==> src/rtl/mem_port_arbiter.sv <==
// Round-robin arbiter sharing one fixed-latency single-port memory between
// the instruction-fetch and load/store requesters. One transaction in flight at a time.
module mem_port_arbiter #(
  parameter int ADDR_WIDTH  = 32,
  parameter int DATA_WIDTH  = 32,
  parameter int MEM_LATENCY = 1
) (
  input  logic                    clk,
  input  logic                    reset,
  input  logic                    fetch_req,
  input  logic [ADDR_WIDTH-1:0]   fetch_addr,
  output logic                    fetch_ack,
  output logic [DATA_WIDTH-1:0]   fetch_rdata,
  input  logic                    data_req,
  input  logic                    data_we,
  input  logic [ADDR_WIDTH-1:0]   data_addr,
  input  logic [DATA_WIDTH-1:0]   data_wdata,
  input  logic [DATA_WIDTH/8-1:0] data_wstrb,
  output logic                    data_ack,
  output logic [DATA_WIDTH-1:0]   data_rdata,
  output logic                    mem_en,
  output logic                    mem_we,
  output logic [ADDR_WIDTH-1:0]   mem_addr,
  output logic [DATA_WIDTH-1:0]   mem_wdata,
  output logic [DATA_WIDTH/8-1:0] mem_wstrb,
  input  logic [DATA_WIDTH-1:0]   mem_rdata,
  output logic                    busy
);

  localparam int STRB_WIDTH = DATA_WIDTH / 8;
  localparam int CNT_WIDTH  = 4;

  typedef enum logic [1:0] {IDLE, ACCESS, WAIT, DONE} state_t;
  typedef enum logic {GRANT_FETCH, GRANT_DATA} grant_t;

  state_t               state;
  state_t               next_state;
  grant_t               last_grant;
  grant_t               winner;
  logic [CNT_WIDTH-1:0] lat_cnt;
  logic                 grant_fetch;
  logic                 grant_data;

  always_ff @(posedge clk) begin
    if (reset) begin
      state <= IDLE;
    end else begin
      state <= next_state;
    end
  end

  // Collisions go to the side that did not win last time, so neither starves.
  always_comb begin
    next_state  = state;
    grant_fetch = 1'b0;
    grant_data  = 1'b0;
    case (state)
      IDLE: begin
        if (fetch_req && data_req) begin
          if (last_grant == GRANT_FETCH) grant_data = 1'b1;
          else                           grant_fetch = 1'b1;
        end else if (fetch_req) begin
          grant_fetch = 1'b1;
        end else if (data_req) begin
          grant_data = 1'b1;
        end
        if (grant_fetch || grant_data) next_state = ACCESS;
      end
      ACCESS:  next_state = mem_we ? DONE : WAIT;
      WAIT:    if (lat_cnt == '0) next_state = DONE;
      DONE:    next_state = IDLE;
      default: next_state = IDLE;
    endcase
  end

  always_ff @(posedge clk) begin
    if (reset) begin
      last_grant  <= GRANT_FETCH;
      winner      <= GRANT_FETCH;
      lat_cnt     <= '0;
      mem_en      <= 1'b0;
      mem_we      <= 1'b0;
      mem_addr    <= '0;
      mem_wdata   <= '0;
      mem_wstrb   <= '0;
      fetch_ack   <= 1'b0;
      data_ack    <= 1'b0;
      fetch_rdata <= '0;
      data_rdata  <= '0;
    end else begin
      mem_en    <= 1'b0;
      fetch_ack <= 1'b0;
      data_ack  <= 1'b0;

      if (grant_fetch) begin
        mem_en     <= 1'b1;
        mem_we     <= 1'b0;
        mem_addr   <= fetch_addr;
        mem_wdata  <= '0;
        mem_wstrb  <= {STRB_WIDTH{1'b1}};
        winner     <= GRANT_FETCH;
        last_grant <= GRANT_FETCH;
      end else if (grant_data) begin
        mem_en     <= 1'b1;
        mem_we     <= data_we;
        mem_addr   <= data_addr;
        mem_wdata  <= data_wdata;
        mem_wstrb  <= data_we ? data_wstrb : {STRB_WIDTH{1'b1}};
        winner     <= GRANT_DATA;
        last_grant <= GRANT_DATA;
      end

      if (state == ACCESS) begin
        mem_we  <= 1'b0;
        lat_cnt <= CNT_WIDTH'(MEM_LATENCY - 1);
      end

      // Read data is captured exactly MEM_LATENCY cycles after the ACCESS cycle.
      if (state == WAIT) begin
        if (lat_cnt == '0) begin
          if (winner == GRANT_FETCH) fetch_rdata <= mem_rdata;
          else                       data_rdata  <= mem_rdata;
        end else begin
          lat_cnt <= lat_cnt - 1'b1;
        end
      end

      if (next_state == DONE) begin
        if (winner == GRANT_FETCH) fetch_ack <= 1'b1;
        else                       data_ack  <= 1'b1;
      end
    end
  end

  assign busy = (state != IDLE);

endmodule

==> config.mk <==
export PLATFORM = asap7
export DESIGN_NAME = mem_port_arbiter
export DESIGN_NICKNAME = d
export VERILOG_FILES = /design/src/rtl/mem_port_arbiter.sv
export SDC_FILE = /design/constraint.sdc
export NUM_CORES = 1
export LEC_CHECK = 0
export BUFFER_PORTS_ARGS = -buffer_cell BUFx4_ASAP7_75t_R
export CORE_UTILIZATION = 50
export CORNER = BC
export CTS_CLUSTER_DIAMETER = 8
export DETAILED_ROUTE_END_ITERATION = 12
export GPL_ROUTABILITY_DRIVEN = 0
export PLACE_DENSITY = 0.83
export SLEW_MARGIN = 20
export SYNTH_ARGS = -nofsm -noshare
export SYNTH_HDL_FRONTEND = slang
export SYNTH_SLANG_ARGS = --single-unit
==> constraint.sdc <==
# times in ps, capacitances in fF
create_clock -name clk -period 290 [get_ports clk]
set_input_delay 0 -clock clk [delete_from_list [all_inputs] [get_ports clk]]
set_output_delay 0 -clock clk [all_outputs]
set_load 10 [all_outputs]
After elaboration in Yosys (flattened, before gate mapping)
Cells that the tools add are included.

Bits in registers: 143. Latch bits: 0. RAM bits: 0. Bits in read-only memories: 0. Output and inout port bits: 137. Word-level logic and storage cells: 55. Memories kept: 0.

Add/subtract/negate cells: 1. $mul: 0. Div/mod/pow operators: 0. Order comparisons: 0. Equal/unequal tests: 4. Shifts and indexed selects: 0. Multiplexer cells: 25. Bitwise logic cells: 2. Reduce and logical (&&, ||, !) cells: 11.

Operators by type and width (number): $mux 32 (2); $mux 4 (6); $mux 1 (14); $pmux 2 s4 (1); $eq 2x2->1 const B (3); $reduce_and 3->1 (2); $logic_not 4->1 (1); $mux 2 (2); $reduce_bool 2->1 (2); $reduce_or 2->1 (2); $sub 4x1->4 const B (1); $reduce_or 3->1 (1); $eq 2x1->1 const B (1); $logic_not 2->1 (1); $not 1->1 (2); $logic_and 1x1->1 (1); $logic_or 1x1->1 (1).

Longest topological paths before layout
Gate-level depths: netlist of run 1.

Depth in word-level cells: 10. Gate-level depth with buffers: 8. Gate-level depth less buffers: 5.

Least setup slack after synthesis of run 1
No wires, ideal clock.

Kind: register to register. Start point: register state[1]. End point: register mem_addr[10]. Library setup time: 15.2 ps. Arrival: 168.0 ps. Data required time: 274.8 ps. Setup slack: 106.8 ps. Stages on the path, launching flop included: 9. Cells stage by stage: DFFHQNx1 BUFx6f AND2x4 INVx4 AO21x2 BUFx6f BUFx12f NAND2x1 OA211x2.

Word-level cells in the longest chain between the ends: 3. Elaborated cells between the ends (all ways): 5.

RTL lines: start: declaration (RTL line 36) `state_t state;`; start signal: assignment (RTL line 48) `state <= next_state;`; $logic_not 2->1 (*) (RTL line 57) `case (state)`; $mux 1 (RTL line 57); $mux 32 or $reduce_bool 2->1 (tied branches); end signal: assignment (RTL line 98) `mem_addr <= fetch_addr;`; end signal: assignment (RTL line 106) `mem_addr <= data_addr;`; end: declaration (RTL line 23) `output logic [ADDR_WIDTH-1:0] mem_addr,`.

Mark *: on every way between the ends. The rest lies on a longest branch, timed or not. A chain may end at the register's enable or synchronous reset.

Worst setup path after layout of run 1
Start point: register state[1]. End point: register mem_addr[20].

The elaborated chain is that of the path after synthesis.

==> results.sh, run 1 <==
export IMPL_crit_start="state[1]$_SDFF_PP0_"
export IMPL_whs_ps=1.10
export IMPL_synth_fp_nets=845
export IMPL_drt_total_wl_um=3250
export IMPL_tns_ps=0
export IMPL_io_pins=274
export IMPL_syn2layout_area_growth_pct=70.8
export IMPL_timing_rr_end="mem_addr[20]$_SDFFE_PP0P_"
export IMPL_skew_ps=4.40
export IMPL_cts_sinks=143
export IMPL_grt_max_degree=66
export IMPL_insertion_delay_ps=62
export IMPL_slew_headroom_pct=69.4
export IMPL_crit_fanout=26
export IMPL_placedCellCount=1039
export IMPL_pwr_density_cell_mw_per_mm2=23500
export IMPL_first_iter_violations=312
export IMPL_tightest_slew_ps=98.0
export IMPL_yosys_warnings=1
export IMPL_synth_seq_area_share_pct=46.4
export IMPL_drtAntennaViolNets=0
export IMPL_final_nets=1509
export IMPL_p_leak_nw=102
export IMPL_gr_usage_all_layers_pct=12.5
export IMPL_place_hpwl_um=1510
export IMPL_clockRootBuffer="BUFx4"
export IMPL_rrSetupSlack_ps=37
export IMPL_syn_inst=708
export IMPL_grt_overflow=0
export IMPL_setup_violations=0
export IMPL_clock_path_buffers=2
export IMPL_worstPathArrival_ps=311
export IMPL_cts_buffers=17
export IMPL_synthesis_area_um2=89.8
export IMPL_rr_worst_depth=8
export IMPL_die_h_um=15.4
export IMPL_critPathKind="flip-flop to flip-flop"
export IMPL_drt_pass1_iterations=6
export IMPL_io_buffer_count=273
export IMPL_drt_wirelength_per_cell_um=2.19
export IMPL_synth_avg_cell_area_um2=0.127
export IMPL_rsz0062_at_grt="no"
export IMPL_grt_pass1_vias=7942
export IMPL_synth_cell_type_count=28
export IMPL_viasPerCell=6.44
export IMPL_row_count=49
export IMPL_ctsHtreeMaxLevel=4
export IMPL_drc=0
export IMPL_fin_crit_sh_pct=87.4
export IMPL_p_total_mw=3.60
export IMPL_core_area_um2=176
export IMPL_die_x_um=15.4
export IMPL_hold_class="input pin to flip-flop"
export IMPL_dpl_cell_area_um2=117
export IMPL_start_kind="flip-flop"
export IMPL_start_util_pct=50.9
export IMPL_drv_slew=0
export IMPL_clk_pin_slew_ps=13
export IMPL_dieArea_um2=237
export IMPL_post_cts_resized=0
export IMPL_grt_pass1_wl_um=3880
export IMPL_cts_hold_buf=216
export IMPL_min_period_ps=253
export IMPL_fmaxAchievable_mhz=3950
export IMPL_hold_viol_final=0
export IMPL_drive_above_1_share_pct=68.3
export IMPL_cts_tree="built"
export IMPL_cap_violations=0
export IMPL_status="completed"
export IMPL_finalNonFillerCells=1483
export IMPL_vias=9552
export IMPL_postCtsSetupRepairBufs=0
export IMPL_insertedDiodeCount=0
export IMPL_synth_seq_cells=143
export IMPL_stdcell_area_um2=153
export IMPL_vdd_drop_max_mv=7.91
export IMPL_cp_required_ps=348
export IMPL_end_kind="flip-flop"
export IMPL_r2r_start="state[1]$_SDFF_PP0_"
export IMPL_crit_path_end="mem_addr[20]$_SDFFE_PP0P_"
-- per-stage QoR --
| step | util, % | worst slack, ps |
|---|---|---|
| 5_1_grt | 86.9 | 31.9 |
| 3_5_place_dp | 66.4 | 71.1 |
| 6_report | 86.9 | 36.6 |
| 4_1_cts | 78.8 | 52.3 |
| 2_1_floorplan | - | 107 |
| 3_3_place_gp | 66.4 | 69.8 |
-- worst max-delay path: stages, from the launching register on --
cell	delay (ps)
DFFHQNx1	61
AND2x4	26
INVx4	7
AO21x2	38
BUFx6f	32
AO21x1	22
BUFx2	15
OA211x2	24
BUFx2	16
-- cells in the final DEF, fill, tap and decap left out, types with 3 or more instances in the layout --
master,instances
BUFx6f,7
BUFx3,4
NAND2x1,104
DFFHQNx1,143
INVx5,4
NOR2x1,3
INVx1,144
OA21x2,4
OA211x2,134
OR2x2,35
BUFx2,412
AND2x2,35
AO21x1,34
BUFx10,16
BUFx4,274
INVx3,3
-- where the power goes --
group | leakage, nW | switching, mW | internal [mW] | total, mW
Combinational | 73.4 | 0.940 | 0.747 | 1.69
Sequential | 23.3 | 0.102 | 0.992 | 1.09
Clock | 5.29 | 0.346 | 0.476 | 0.822
Total | 102 | 1.39 | 2.21 | 3.60
-- cell families (layout without fill, tap and decap cells) --
| family | after synthesis | in the layout | synth area share, % |
|---|---|---|---|
| buffers and inverters | 197 | 874 | 12.4 |
| and+or+nand+nor | 188 | 188 | 18.8 |
| AOI/OAI and AO/OA | 179 | 179 | 22.3 |
| DFF | 143 | 143 | 46.4 |
| xor gates and xnor gates | 1 | 1 | 0.179 |
-- registers in the layout, summed over array words and instances (netlist names), 2 cells and up --
| signal | cells |
|---|---|
| data_rdata | 32 |
| mem_wdata | 32 |
| mem_addr | 32 |
| lat_cnt | 4 |
| mem_wstrb | 4 |
| fetch_rdata | 32 |
| state | 2 |
-- cell type report --
class / count / area [um^2]
fillers: 555 / 23.1
clock inverters: 11 / 1.50
repair buffers: 696 / 59.3
multi-input cells: 368 / 37.0
flip-flops and latches: 143 / 41.7
well taps: 98 / 2.86
inverters: 146 / 6.44
clock buffers: 21 / 4.59
-- cell usage after synthesis, drive strengths merged --
library cell	number	area (um^2)
DFFHQN	143	41.7
OA21	4	0.408
NAND3	2	0.321
AO32	1	0.117
NOR3	2	0.321
NAND2	104	9.10
AND4	1	0.102
OA22	2	0.292
AOI21	2	0.233
NOR2	3	0.262
OR4	2	0.204
AO211	1	0.233
OA211	134	15.6
AO21	35	3.08
INV	146	6.43
OR2	35	3.06
AND2	36	3.21
OR3	1	0.0875
BUF	51	4.67
XOR2	1	0.160
AND3	2	0.175
-- routing by layer --
metal / vias to the layer above / routed length (um) / track usage [%]
M1: 3597 / - / -
M2: 4929 / 980 / 24.3
M3: 824 / 1690 / 24.9
M4: 202 / 361 / 6.11
M5: 0 / 214 / 5.76
M6: 0 / 0 / 0
M7: - / 0 / 0
-- worst min path at each step --
| stage | from | endpoint | slack [ps] | cells after the start |
|---|---|---|---|---|
| CTS | data_addr[18] | mem_addr[18]$_SDFFE_PP0P_ | -24 | 3 |
| floorplan | mem_rdata[0] | data_rdata[0]$_SDFFE_PP0P_ | 11 | 1 |
| finish | fetch_addr[25] | mem_addr[25]$_SDFFE_PP0P_ | 1 | 5 |
| detailed placement | reset | state[0]$_SDFF_PP0_ | 19 | 2 |
| global placement | reset | state[0]$_SDFF_PP0_ | 19 | 2 |
| global route | fetch_addr[25] | mem_addr[25]$_SDFFE_PP0P_ | 0.1 | 5 |
Note: power is estimated with default switching activity, not from simulation.
==> run 2, diff against run 1 <==
- GPL_TIMING_DRIVEN: unset -> 0
- PLACE_DENSITY: 0.83 -> 0.82
==> run 2 against run 1 <==
Against the previous run: non-clock buffer count grew 59; maximum frequency up 16%; sequential cell count stayed put; critical path type unchanged; combinational power up 5%; clock power down 2.6%; power up 1.8%; utilization is 2.4 points higher; via count rose by 5.7%; worst hold slack gained 1.3 ps; clock skew is 0.62 ps lower; sequential share of layout area decreased by 0.72 points; count of clock-buffer cells in the layout grew 1.
==> results.sh, run 2 (same netlist as run 1, synthesis figures left out) <==
export IMPL_status="completed"
export IMPL_p_total_mw=3.67
export IMPL_min_path_cells=5
export IMPL_final_common_cell="BUFx2"
export IMPL_final_nets=1568
export IMPL_hold_class="input pin to flip-flop"
export IMPL_p_leak_nw=105
export IMPL_die_h_um=15.4
export IMPL_grt_overflow=0
export IMPL_io_pins=274
export IMPL_swShare_pct=38.4
export IMPL_first_iter_violations=196
export IMPL_insertion_delay_ps=62
export IMPL_ctsHtreeMaxLevel=4
export IMPL_viasPerCell=6.55
export IMPL_m3_length_um=1810
export IMPL_finalNonFillerCells=1541
export IMPL_worstPathArrival_ps=272
export IMPL_hold_path_end="mem_addr[15]$_SDFFE_PP0P_"
export IMPL_min_period_ps=218
export IMPL_slew_headroom_pct=85.9
export IMPL_drive_above_1_share_pct=69.4
export IMPL_row_count=49
export IMPL_tns_ps=0
export IMPL_max_stage_delay_ps=39
export IMPL_crit_fanout=10
export IMPL_power_frac_clock_pct=21.8
export IMPL_hold_viol_final=0
export IMPL_start_util_pct=50.9
export IMPL_cap_violations=0
export IMPL_clk_pin_slew_ps=13
export IMPL_top_layer_used="M5"
export IMPL_placedCellCount=1078
export IMPL_mostFrequentLayoutCells="464 x BUFx2, 273 x BUFx4, 145 x INVx1"
export IMPL_cts_sinks=143
export IMPL_whs_ps=2.43
export IMPL_clock_path_buffers=2
export IMPL_drc=0
export IMPL_place_hpwl_um=1690
export IMPL_grt_pass1_wl_um=4090
export IMPL_cts_hold_buf=223
export IMPL_tightest_slew_ps=45.2
export IMPL_internal_power_mw=2.26
export IMPL_cpMaxStageDelayCell="DFFHQNx1"
export IMPL_cts_tree="built"
export IMPL_wl_m4_um=420
export IMPL_skew_ps=3.78
export IMPL_grt_max_degree=17
export IMPL_critPathKind="flip-flop to flip-flop"
export IMPL_seqPwrFrac_pct=29.7
export IMPL_drtAntennaViolNets=0
export IMPL_core_area_um2=176
export IMPL_cts_buffers=17
export IMPL_clockRootBuffer="BUFx4"
export IMPL_insertedDiodeCount=0
export IMPL_fmaxAchievable_mhz=4580
export IMPL_cp_required_ps=344
export IMPL_fill_cells=539
export IMPL_start_kind="flip-flop"
export IMPL_switchingPower_mw=1.41
export IMPL_drv_slew=0
export IMPL_pwr_density_cell_mw_per_mm2=23300
export IMPL_die_x_um=15.4
export IMPL_io_buffer_count=272
export IMPL_rsz0062_at_grt="no"
export IMPL_timing_rr_end="mem_addr[2]$_SDFFE_PP0P_"
export IMPL_cpMostUsedCell="BUFx2"
export IMPL_vdd_drop_max_mv=8.65
export IMPL_drt_wirelength_per_cell_um=2.30
export IMPL_vias=10100
export IMPL_fin_crit_sh_pct=75.3
export IMPL_syn2layout_area_growth_pct=75.5
export IMPL_m2_length_um=1030
export IMPL_rr_worst_depth=8
export IMPL_drt_pass1_iterations=4
export IMPL_end_kind="flip-flop"
export IMPL_gr_usage_all_layers_pct=13.4
export IMPL_grt_pass1_vias=8310
export IMPL_postCtsSetupRepairBufs=0
export IMPL_combPwrFrac_pct=48.5
export IMPL_dieArea_um2=237
export IMPL_post_cts_resized=0
export IMPL_setup_violations=0
export IMPL_rrSetupSlack_ps=72
export IMPL_drt_total_wl_um=3540
export IMPL_min_from="fetch_addr[15]"
export IMPL_r2r_start="state[1]$_SDFF_PP0_"
export IMPL_path_cells="BUFx6f -> AND2x4 -> AND3x1 -> BUFx2 -> AO21x1 -> BUFx2 -> OA211x2 -> BUFx2"
## run 2: cell types whose count changed in the layout (fill, tap and decap cells not counted), moves of 2 or more
| cell | change |
|---|---|
| BUFx2 | +52 |
| BUFx3 | +7 |
| BUFx12 | +2 |
| BUFx12f | +2 |
| BUFx6f | -2 |
| OR4x1 | +2 |
| OR4x2 | -2 |
## run 2: layout make-up
| cell class | count | area (um^2) | area share [%] |
|---|---|---|---|
| inverter | 146 | 6.43 | 4.08 |
| timing repair buffer | 704 | 59.3 | 37.6 |
| clock inverter | 9 | 1.04 | 0.657 |
| sequential | 143 | 41.7 | 26.5 |
| clock buffer | 22 | 4.62 | 2.93 |
| multi-input combinational | 368 | 37.0 | 23.5 |
| buffer | 51 | 4.67 | 2.96 |
| tap | 98 | 2.86 | 1.81 |
## run 2: critical path: cells and delay by family, from the launching register on
kind	cells	cell delay, ps
buffers and inverters	4	77
DFF	1	39
AOI/OAI and AO/OA	2	39
and+or+nand+nor	2	50
## run 2: metrics by stage
| stage | utilization, % | setup WS, ps | instance area (um^2) |
|---|---|---|---|
| after floorplan | - | 107 | 89.8 |
| after global placement | 68.2 | 92.2 | 120 |
| after detailed placement | 68.2 | 91.6 | 120 |
| after CTS | 80.6 | 84.0 | 142 |
| after global routing | 89.3 | 69.9 | 158 |
| final | 89.3 | 71.7 | 158 |
## run 2: metal layers
layer,vias to the layer above,track usage [%]
M1,3714,-
M2,5117,25.4
M3,997,26.7
M4,264,7.16
M5,0,6.57
M6,0,0
M7,-,0
## run 2: power groups by stage
stage                     registers, mW  logic (mW)  clock network (mW)
after floorplan                    1.09        1.11                   0
after global placement             1.10        1.48                   0
after detailed placement           1.10        1.49                   0
after CTS                          1.08        1.61               0.794
after global routing               1.09        1.81               0.820
final                              1.09        1.78               0.801
## run 2: worst max-delay path by stage
stage / from / endpoint / cells past startpoint
finish: state[1]$_SDFF_PP0_ / mem_addr[2]$_SDFFE_PP0P_ / 8
CTS: winner$_SDFFE_PP0P_ / fetch_rdata[19]$_SDFFE_PP0P_ / 7
detailed placement: winner$_SDFFE_PP0P_ / fetch_rdata[19]$_SDFFE_PP0P_ / 6
global route: winner$_SDFFE_PP0P_ / fetch_rdata[16]$_SDFFE_PP0P_ / 7
floorplan: state[1]$_SDFF_PP0_ / mem_addr[10]$_SDFFE_PP0P_ / 8
global placement: winner$_SDFFE_PP0P_ / fetch_rdata[19]$_SDFFE_PP0P_ / 6
